File: config.mk
export PLATFORM = ihp-sg13g2
export DESIGN_NAME = stage_sequencer
export DESIGN_NICKNAME = d
export VERILOG_FILES = /design/src/rtl/stage_sequencer.sv
export SDC_FILE = /design/constraint.sdc
export NUM_CORES = 1
export LEC_CHECK = 0
export BUFFER_PORTS_ARGS = -buffer_cell sg13g2_buf_4
export CAP_MARGIN = 20
export CORE_AREA = 20 20 90 93
export DETAILED_ROUTE_END_ITERATION = 10
export DIE_AREA = 0 0 110 113
export PLACE_DENSITY = 0.72
export REMOVE_ABC_BUFFERS = 1
export SLEW_MARGIN = 20
export SYNTH_ARGS = -nofsm -noshare
export SYNTH_HDL_FRONTEND = slang
export SYNTH_SLANG_ARGS = --single-unit
File: constraint.sdc
create_clock -name clock -period 1.8 [get_ports clock]
set_input_delay 0.09 -clock clock [delete_from_list [all_inputs] [get_ports clock]]
set_output_delay 0.09 -clock clock [all_outputs]
set_load 0.05 [all_outputs]
File: src/rtl/stage_sequencer.sv
// -----------------------------------------------------------------------------
// stage_sequencer
//   Multi-cycle control sequencer for the RISC core. Walks each instruction
//   through IF/ID/EX/MEM/WB, issues PC/IR/register-file/data-memory enables,
//   stalls on memory wait states and stops the core on HALT.
//
// Ports
//   clock        in   processor clock, rising-edge active
//   reset        in   asynchronous active-low reset (state -> IF, counter -> 0)
//   instr_class  in   [2:0] decoded class of IR (0 ALU,1 LOAD,2 STORE,
//                     3 BRANCH,4 JUMP,5 HALT, 6/7 treated as ALU)
//   branch_taken in   ALU comparison result, used only in EX
//   mem_ready    in   memory handshake, used in IF and MEM
//   stage        out  [4:0] one-hot stage (IF,ID,EX,MEM,WB), zero when halted
//   ir_write     out  load instruction register
//   pc_write     out  load PC
//   pc_src       out  [1:0] PC mux: 0 PC+1, 1 branch target, 2 jump target
//   mem_read     out  memory read strobe
//   mem_write    out  data memory write strobe
//   reg_write    out  register file write enable
//   halted       out  core stopped
//   retired      out  [CNT_W-1:0] completed-instruction count, wraps
// -----------------------------------------------------------------------------
module stage_sequencer #(
    parameter int CNT_W = 16
) (
    input  logic             clock,
    input  logic             reset,
    input  logic [2:0]       instr_class,
    input  logic             branch_taken,
    input  logic             mem_ready,
    output logic [4:0]       stage,
    output logic             ir_write,
    output logic             pc_write,
    output logic [1:0]       pc_src,
    output logic             mem_read,
    output logic             mem_write,
    output logic             reg_write,
    output logic             halted,
    output logic [CNT_W-1:0] retired
);

    localparam logic [2:0] S_IF   = 3'd0;
    localparam logic [2:0] S_ID   = 3'd1;
    localparam logic [2:0] S_EX   = 3'd2;
    localparam logic [2:0] S_MEM  = 3'd3;
    localparam logic [2:0] S_WB   = 3'd4;
    localparam logic [2:0] S_HALT = 3'd5;

    localparam logic [2:0] C_ALU    = 3'd0;
    localparam logic [2:0] C_LOAD   = 3'd1;
    localparam logic [2:0] C_STORE  = 3'd2;
    localparam logic [2:0] C_BRANCH = 3'd3;
    localparam logic [2:0] C_JUMP   = 3'd4;
    localparam logic [2:0] C_HALT   = 3'd5;

    localparam logic [1:0] PC_INC    = 2'd0;
    localparam logic [1:0] PC_BRANCH = 2'd1;
    localparam logic [1:0] PC_JUMP   = 2'd2;

    logic [2:0]       state_q, state_d;
    logic [2:0]       cls_q, cls_d;
    logic [CNT_W-1:0] cnt_q, cnt_d;
    logic [2:0]       cur_cls;
    logic             retire;

    // Reserved encodings fold onto ALU so they follow the ALU path.
    function automatic logic [2:0] norm_class(input logic [2:0] c);
        return (c > C_HALT) ? C_ALU : c;
    endfunction

    // In ID the decoder output is used live and captured; later stages only
    // see the captured copy, so decoder glitches after ID cannot steer us.
    assign cur_cls = (state_q == S_ID) ? norm_class(instr_class) : cls_q;
    assign cls_d   = cur_cls;

    // NOTE: every output and next-state variable gets a default before the
    // case so no path leaves one unassigned and no latch is inferred.
    always_comb begin
        state_d  = state_q;
        retire   = 1'b0;
        ir_write = 1'b0;
        pc_write = 1'b0;
        pc_src   = PC_INC;
        case (state_q)
            S_IF: begin
                // Fetch strobes are qualified by reset so they stay quiet while
                // reset is held even though mem_ready may be high.
                if (mem_ready && reset) begin
                    ir_write = 1'b1;
                    pc_write = 1'b1;
                    state_d  = S_ID;
                end
            end
            S_ID: begin
                case (cur_cls)
                    C_JUMP: begin
                        pc_write = 1'b1;
                        pc_src   = PC_JUMP;
                        retire   = 1'b1;
                        state_d  = S_IF;
                    end
                    C_HALT: begin
                        retire  = 1'b1;
                        state_d = S_HALT;
                    end
                    default: state_d = S_EX;
                endcase
            end
            S_EX: begin
                case (cur_cls)
                    C_LOAD, C_STORE: state_d = S_MEM;
                    C_BRANCH: begin
                        pc_write = branch_taken;
                        pc_src   = branch_taken ? PC_BRANCH : PC_INC;
                        retire   = 1'b1;
                        state_d  = S_IF;
                    end
                    default: state_d = S_WB;
                endcase
            end
            S_MEM: begin
                if (mem_ready) begin
                    if (cur_cls == C_STORE) begin
                        retire  = 1'b1;
                        state_d = S_IF;
                    end else begin
                        state_d = S_WB;
                    end
                end
            end
            S_WB: begin
                retire  = 1'b1;
                state_d = S_IF;
            end
            S_HALT:  state_d = S_HALT;
            default: state_d = S_IF;
        endcase
    end

    assign cnt_d = cnt_q + {{(CNT_W-1){1'b0}}, retire};

    // NOTE: sequential state uses non-blocking assignments so every register
    // samples pre-edge values regardless of statement order.
    always_ff @(posedge clock or negedge reset) begin
        if (!reset) begin
            state_q <= S_IF;
            cls_q   <= C_ALU;
            cnt_q   <= '0;
        end else begin
            state_q <= state_d;
            cls_q   <= cls_d;
            cnt_q   <= cnt_d;
        end
    end

    // Moore outputs decoded from state and the captured class.
    always_comb begin
        stage = 5'b00000;
        case (state_q)
            S_IF:    stage = 5'b00001;
            S_ID:    stage = 5'b00010;
            S_EX:    stage = 5'b00100;
            S_MEM:   stage = 5'b01000;
            S_WB:    stage = 5'b10000;
            default: stage = 5'b00000;
        endcase
    end

    assign mem_read  = (state_q == S_IF) || ((state_q == S_MEM) && (cls_q == C_LOAD));
    assign mem_write = (state_q == S_MEM) && (cls_q == C_STORE);
    assign reg_write = (state_q == S_WB);
    assign halted    = (state_q == S_HALT);
    assign retired   = cnt_q;

endmodule

File: ihp-sg13g2_excerpts/config.mk
# From ihp-sg13g2/config.mk (excerpt)
# A value set with ?= is a default, which the design's own settings replace.
export DONT_USE_CELLS += \
sg13g2_lgcp_1 \
sg13g2_sighold \
sg13g2_slgcp_1 \
sg13g2_dfrbp_2
export IO_PLACER_V ?= Metal2
export IO_PLACER_H ?= Metal3
export MIN_ROUTING_LAYER    ?= Metal2
export MAX_ROUTING_LAYER    ?= Metal5
File: ihp-sg13g2_excerpts/tech.lef
# From ihp-sg13g2/lef/sg13g2_tech.lef (excerpt)
LAYER Metal2
  TYPE ROUTING ;
  DIRECTION VERTICAL ;
  PITCH 0.48 ;
  WIDTH 0.20 ;
END Metal2
LAYER Metal3
  TYPE ROUTING ;
  DIRECTION HORIZONTAL ;
  PITCH 0.42 ;
  WIDTH 0.20 ;
END Metal3
LAYER Metal4
  TYPE ROUTING ;
  DIRECTION VERTICAL ;
  PITCH 0.48 ;
  WIDTH 0.20 ;
END Metal4
LAYER Metal5
  TYPE ROUTING ;
  DIRECTION HORIZONTAL ;
  PITCH 0.42 ;
  WIDTH 0.20 ;
END Metal5
# From ihp-sg13g2/lef/sg13g2_stdcell.lef (excerpt)
SITE CoreSite
  CLASS CORE ;
  SIZE 0.48 BY 3.78 ;
END CoreSite
File: ihp-sg13g2_excerpts/setRC.tcl
# From ihp-sg13g2/setRC.tcl (excerpt)
# Resistance in kohm and capacitance in pF, per um of wire. Final timing uses extracted values instead.
set_layer_rc -layer Metal2 -resistance 2.53519E-03 -capacitance 1.69121E-04
set_layer_rc -layer Metal3 -resistance 1.54329E-03 -capacitance 1.82832E-04
set_layer_rc -layer Metal4 -resistance 6.31424E-04 -capacitance 1.66454E-04
set_layer_rc -layer Metal5 -resistance 6.84051E-04 -capacitance 8.57431E-05
set_wire_rc -signal -resistance 2.07259E-03 -capacitance 1.73072E-04
set_wire_rc -clock -resistance 2.48603E-03 -capacitance 1.44812E-04
File: ihp-sg13g2_excerpts/cells.lib
/* Parts of the Liberty data used for synthesis and timing (excerpt, values as in the source). It
   holds, for a selection of cell families, the type with the most instances after synthesis. Some
   cells of the worst setup path after synthesis are included. Delay tables are given for some arcs
   of that path. Further tables are examples, with their first few index points only. Other cells,
   attributes and tables are omitted. */
/* ihp-sg13g2/lib/sg13g2_stdcell_typ_1p20V_25C.lib */
library (sg13g2_stdcell_typ_1p20V_25C) {
  delay_model : table_lookup;
  capacitive_load_unit (1,pf);
  leakage_power_unit : "1pW";
  time_unit : "1ns";
  voltage_unit : "1V";
  nom_temperature : 25;
  nom_voltage : 1.2;
  operating_conditions (sg13g2_stdcell_typ_1p20V_25C) {
    process : 1;
    temperature : 25;
    voltage : 1.2;
  }
  power_lut_template (POWER_7x7ds1) {
    variable_1 : input_transition_time;
    variable_2 : total_output_net_capacitance;
  }
  lu_table_template (TIMING_DELAY_7x7ds1) {
    variable_1 : input_net_transition;
    variable_2 : total_output_net_capacitance;
  }
  power_lut_template (passive_POWER_7x1ds1) {
    variable_1 : input_transition_time;
  }
  cell (sg13g2_buf_8) {
    area : 23.5872;
    pin (X) {
      direction : "output";
      function : "A";
      timing () {
        related_pin : "A";
        timing_sense : positive_unate;
        timing_type : combinational;
        cell_fall (TIMING_DELAY_7x7ds1) {
          index_1 ("0.0186, 0.0966, 0.174, 0.3294, 0.6408, 1.263, 2.5074");
          index_2 ("0.001, 0.1872, 0.312, 0.5184, 0.864, 1.44, 2.4");
          values ( \
            "0.0630408, 0.128584, 0.164302, 0.222447, 0.319423, 0.480942, 0.749679", \
            "0.100198, 0.166951, 0.202729, 0.260967, 0.357986, 0.519298, 0.787991", \
            "0.124937, 0.193854, 0.229647, 0.287936, 0.384826, 0.546217, 0.814808", \
            "0.160674, 0.234479, 0.270332, 0.328381, 0.425315, 0.58644, 0.855168", \
            "0.209615, 0.292884, 0.329405, 0.386781, 0.483137, 0.643491, 0.912004", \
            "0.270826, 0.368124, 0.405768, 0.465241, 0.5607, 0.720198, 0.98756", \
            "0.347584, 0.465706, 0.509064, 0.569767, 0.666411, 0.82741, 1.09411" \
          );
        }
      }
    }
    pin (A) {
      direction : "input";
      capacitance : 0.00856578;
      rise_capacitance : 0.00870885;
      fall_capacitance : 0.00842272;
    }
  }
  cell (sg13g2_dfrbpq_1) {
    area : 48.9888;
    cell_leakage_power : 510.516;
    pin (Q) {
      direction : "output";
      function : "IQ";
    }
    pin (CLK) {
      direction : "input";
      capacitance : 0.00276968;
      rise_capacitance : 0.00296935;
      fall_capacitance : 0.00253673;
      internal_power () {
        rise_power (passive_POWER_7x1ds1) {
          index_1 ("0.0186, 0.0966");
          values ( \
            "0.0110468, 0.0106605" \
          );
        }
      }
    }
    pin (D) {
      direction : "input";
      capacitance : 0.00141962;
      rise_capacitance : 0.00140953;
      fall_capacitance : 0.00142972;
    }
    pin (RESET_B) {
      direction : "input";
      capacitance : 0.00508666;
      rise_capacitance : 0.00509659;
      fall_capacitance : 0.00507838;
    }
    ff (IQ,IQN) {
      clear : "RESET_B'";
      clocked_on : "CLK";
      next_state : "D";
    }
  }
  cell (sg13g2_inv_1) {
    area : 5.4432;
    cell_leakage_power : 63.0032;
    pin (Y) {
      direction : "output";
      function : "!(A)";
    }
    pin (A) {
      direction : "input";
      capacitance : 0.00286745;
      rise_capacitance : 0.0029192;
      fall_capacitance : 0.00281571;
    }
  }
  cell (sg13g2_nand2b_1) {
    area : 9.072;
    cell_leakage_power : 128.618;
    pin (Y) {
      direction : "output";
      function : "!(!A_N*B)";
    }
    pin (A_N) {
      direction : "input";
      capacitance : 0.00224218;
      rise_capacitance : 0.0022721;
      fall_capacitance : 0.00221226;
    }
    pin (B) {
      direction : "input";
      capacitance : 0.00302537;
      rise_capacitance : 0.00314371;
      fall_capacitance : 0.00290704;
    }
  }
  cell (sg13g2_nor2_1) {
    area : 7.2576;
    cell_leakage_power : 82.9235;
    pin (Y) {
      direction : "output";
      function : "!(A+B)";
    }
    pin (A) {
      direction : "input";
      capacitance : 0.00304068;
      rise_capacitance : 0.00301218;
      fall_capacitance : 0.00306918;
    }
    pin (B) {
      direction : "input";
      capacitance : 0.00291906;
      rise_capacitance : 0.00299277;
      fall_capacitance : 0.00284534;
    }
  }
  cell (sg13g2_nor3_1) {
    area : 9.072;
    pin (Y) {
      direction : "output";
      function : "!(A+B+C)";
      timing () {
        related_pin : "B";
        timing_sense : negative_unate;
        timing_type : combinational;
        cell_rise (TIMING_DELAY_7x7ds1) {
          index_1 ("0.0186, 0.0966, 0.174, 0.3294, 0.6408, 1.263, 2.5074");
          index_2 ("0.001, 0.0234, 0.039, 0.0648, 0.108, 0.18, 0.3");
          values ( \
            "0.0713288, 0.270165, 0.406929, 0.632144, 1.00944, 1.63824, 2.68612", \
            "0.0964829, 0.298894, 0.436026, 0.66196, 1.03993, 1.66866, 2.71678", \
            "0.112423, 0.325133, 0.462346, 0.688677, 1.06671, 1.69619, 2.74478", \
            "0.133441, 0.375226, 0.51581, 0.743072, 1.12124, 1.75103, 2.80035", \
            "0.161297, 0.45986, 0.614888, 0.851935, 1.23404, 1.86441, 2.91316", \
            "0.203621, 0.587076, 0.772111, 1.03961, 1.44614, 2.08793, 3.13766", \
            "0.268895, 0.768212, 1.00489, 1.33168, 1.80298, 2.50073, 3.58586" \
          );
        }
      }
    }
    pin (A) {
      direction : "input";
      capacitance : 0.00301098;
      rise_capacitance : 0.00297013;
      fall_capacitance : 0.00305182;
    }
    pin (B) {
      direction : "input";
      capacitance : 0.00302226;
      rise_capacitance : 0.00301265;
      fall_capacitance : 0.00303188;
    }
    pin (C) {
      direction : "input";
      capacitance : 0.00289876;
      rise_capacitance : 0.00297618;
      fall_capacitance : 0.00282134;
    }
  }
  cell (sg13g2_xnor2_1) {
    area : 14.5152;
    cell_leakage_power : 194.767;
    pin (Y) {
      direction : "output";
      function : "!(A^B)";
      internal_power () {
        related_pin : "B";
        rise_power (POWER_7x7ds1) {
          index_1 ("0.0186, 0.0966");
          index_2 ("0.001, 0.0234, 0.039");
          values ( \
            "0.00795466, 0.0079216, 0.00774113", \
            "0.00761747, 0.00777512, 0.00773681" \
          );
        }
      }
    }
    pin (A) {
      direction : "input";
      capacitance : 0.00562179;
      rise_capacitance : 0.00565498;
      fall_capacitance : 0.0055886;
    }
    pin (B) {
      direction : "input";
      capacitance : 0.00508831;
      rise_capacitance : 0.00510961;
      fall_capacitance : 0.00506701;
    }
  }
}
* Use of the excerpt's cells after synthesis
** Cells by type
- dfrbpq_1 :: number 22, total area 1077.8 um^2
- nor2_1 :: number 12, total area 87.1 um^2
- xnor2_1 :: number 10, total area 145.2 um^2
- inv_1 :: number 9, total area 49.0 um^2
- nand2b_1 :: number 8, total area 72.6 um^2
- nor3_1 :: number 6, total area 54.4 um^2
- buf_8 :: number 3, total area 70.8 um^2
- other types (22) :: number 58, total area 664.0 um^2
- all cells :: number 128, total area 2220.8 um^2

* Worst setup path after synthesis, arc by arc
OpenSTA, ideal clock, no wires.
** Launch
- Kind :: register to output
- Launch clock arrival :: 0.0000 ns
** Arc by arc
- dfrbpq_1 :: timing arc CLK to Q, transitions rise to fall, slew at the input 0.0000 ns, load capacitance 0.0135 pF, cell delay 0.1760 ns
- buf_8 :: timing arc A to X, transitions fall to fall, slew at the input 0.0504 ns, load capacitance 0.0273 pF, cell delay 0.0875 ns
- or2_1 :: timing arc B to X, transitions fall to fall, slew at the input 0.0268 ns, load capacitance 0.0089 pF, cell delay 0.1123 ns
- nor3_1 :: timing arc B to Y, transitions fall to rise, slew at the input 0.0451 ns, load capacitance 0.0526 pF, cell delay 0.5353 ns
- or3_1 :: timing arc B to X, transitions rise to rise, slew at the input 0.6748 ns, load capacitance 0.0500 pF, cell delay 0.3717 ns
** End of the path
- Arrival :: 1.2829 ns
- Data required time :: 1.7100 ns
- Setup slack :: 0.4271 ns

==> impl_metrics.json <==
{
  "status": "finished clean",
  "maxSlewHeadroom": 0.808,
  "critPathLaunchType": "flip-flop",
  "grt_antenna_before_repair": 0,
  "p_switching_uw": 112,
  "cts_buffers": 5,
  "hold_viol": 0,
  "slowest_stage": "a221oi_1",
  "h-tree-depth": 2,
  "ys_types": 29,
  "fin_crit_ns": 1.43,
  "grt_remaining_overflow": 0,
  "wl_per_cell_um": 24.0,
  "vias": 1019,
  "netlist.area_leader.share": 0.485,
  "p_comb_frac": 0.022,
  "clk_pin_slew_worst_paths_ns": 0.05,
  "p_int_uw": 747,
  "syn2layout_area_growth_pct": 24.4,
  "setup_viol": 0,
  "crit_path_end": "retired[6]",
  "netlist_area_um2": 2220,
  "clkLatencyLatePin_ns": 0.19,
  "coreArea_um2": 4740,
  "critPathArrivalTime_ns": 1.50,
  "cp.required_ns": 1.87,
  "crit_fanout": 8,
  "via_per_inst": 5.92,
  "p_leak_uw": 0.142,
  "fanout_violations": 0,
  "yosysTopAreaCell": "dfrbpq_1",
  "avgSynthCellArea_um2": 17.4,
  "min_period_over_period": 0.796,
  "drive_gt1_frac": 0.256,
  "drc": 0,
  "critical-path-max-stage-delay_ns": 0.42,
  "hpwl_um": 3420,
  "timing.rr.end": "retired[6]",
  "num-fill-cells": 251,
  "synthCells": 128,
  "finalNetCount": 179,
  "rows": 18,
  "num_tap_cells": 0,
  "n_antenna_cell": 0,
  "grt_use_total": 0.0486,
  "skew_ns": 0.00628,
  "multi_input_area_um2": 987,
  "portBuffers": 35,
  "dp_slack_ns": 0.388,
  "synth_seq_cells": 22,
  "fp.dieW_um": 110,
  "peakVddDrop_mv": 1.12,
  "end_kind": "flip-flop",
  "grt_pass1_wl_um": 6560,
  "reg2reg_depth": 6,
  "path_class": "flip-flop to flip-flop",
  "swShare": 0.130,
  "power_frac_seq": 0.737,
  "worstMarginPinSlew_ns": 0.481,
  "hold_path_class": "input pin to flip-flop",
  "cts_resized": 0,
  "synth.top_cells.by_area": "dfrbpq_1 (49%), xnor2_1 (6.5%), xor2_1 (4.6%), nor2_1 (3.9%), nand2b_1 (3.3%)",
  "place_congestion": 0.546,
  "fp.dieH_um": 113,
  "max_freq_mhz": 698,
  "first_pass_iters": 4,
  "synth_ff_type": "dfrbpq_1",
  "grt_max_degree": 9,
  "place_area_um2": 2680,
  "path_cells": "buf_1 > nor3_1 > a221oi_1 > buf_1 > nand3b_1 > xnor2_1",
  "final-seq-area_um2": 1080,
  "rsz0062_at_grt": "false",
  "clk_path_buf_depth": 2,
  "postLayoutCellArea_um2": 2760,
  "clockPowerShare": 0.241,
  "maxCapViolCount": 0,
  "synthTopCellsByCount": "dfrbpq_1 (22), nor2_1 (12), xnor2_1 (10)",
  "cts_tree": "done",
  "clock_sinks": 22,
  "startpoint": "state_q[2]",
  "io_pins": 36,
  "yosysWarnings": 1,
  "hold_buffers": 0,
  "die_area_um2": 12400,
  "worst_slack_ns": 0.367,
  "drt-initial-drc-count": 68,
  "ys_seq_area_frac": 0.485,
  "reg2reg_slack_ns": 0.37,
  "synth_most_common_cell": "dfrbpq_1",
  "root_buffer": "buf_4",
  "routed_wl_um": 4130,
  "grt_pass1_vias": 1031,
  "ant_nets": 0,
  "start_util": 0.469,
  "cts_setup_buffers": 0,
  "finalMaxSlewViolations": 0,
  "crit_top_cell": "buf_1",
  "setup_tns_ns": 0,
  "r2r_start": "state_q[2]",
  "power.density_nw_per_um2": 311
}
[worst min-delay path by stage]
stage                          end  cells past startpoint  slack [ns]      startpoint
after floorplan           cls_q[0]                      0        0.19           reset
after global placement    cls_q[1]                      3        0.27  instr_class[1]
after detailed placement  cls_q[1]                      3        0.27  instr_class[1]
after CTS                 cls_q[1]                      3        0.07  instr_class[1]
after global routing      cls_q[1]                      3        0.07  instr_class[1]
final                     cls_q[1]                      3        0.08  instr_class[1]
[cell families after synthesis]
logic type	Yosys count	share of synthesized area
xor+xnor	17	0.111
compound gates	12	0.0547
flops	22	0.485
buf+inv	15	0.0703
simple gates	61	0.270
mux	1	0.00817
[layout by cell type (no fill, tap or decap), types with 4 or more instances in the layout]
master    instances
nand3_1           4
nor3_1            6
a21oi_1           5
nor2_1           12
xor2_1            7
buf_1             8
nand2_1           7
buf_4            40
o21ai_1           4
xnor2_1          10
inv_1            11
nand2b_1          8
nand3b_1          5
dfrbpq_1         22
[power groups by stage]
stage	Clock (µW)	Sequential (µW)	Combinational, µW
2_1_floorplan	0	641	2.47
3_3_place_gp	0	641	18.5
3_5_place_dp	0	641	18.9
4_1_cts	214	633	19.0
5_1_grt	228	633	20.6
6_report	207	633	18.5
[critical path, delay by kind of cell, from the launching register on]
| kind | cells | cell delay [ns] |
|---|---|---|
| AOI/OAI and AO/OA | 1 | 0.42 |
| buffers and inverters | 2 | 0.38 |
| and+or+nand+nor | 2 | 0.21 |
| DFF | 1 | 0.21 |
| xor gates and xnor gates | 1 | 0.09 |
[per-stage QoR]
step	std cells	total power, µW	util	hold WS [ns]
final	172	859	0.584	0.0761
after global routing	172	881	0.584	0.0733
after CTS	172	866	0.584	0.0730
after detailed placement	165	660	0.566	0.274
after global placement	165	659	0.566	0.268
after floorplan	122	644	-	0.187
[registers in the layout, indices dropped and copies added, names as in the netlist]
name / cells
cls_q: 3
state_q: 3
retired: 16
[routing by layer]
| metal | track usage | up-vias | routed length (µm) |
|---|---|---|---|
| Metal3 | 0.0741 | 31 | 1910 |
| Metal2 | 0.128 | 453 | 2090 |
| Metal4 | 0 | 0 | 123 |
| Metal1 | - | 535 | - |
| Metal5 | 0 | - | 0 |
[layout make-up]
class | count | area share
Clock buffer | 5 | 0.0263
Clock inverter | 2 | 0.00394
Inverter | 9 | 0.0177
Multi-Input combinational cell | 91 | 0.357
Sequential cell | 22 | 0.390
Timing Repair Buffer | 43 | 0.205
No activity file was read; power rests on OpenSTA's default activity.
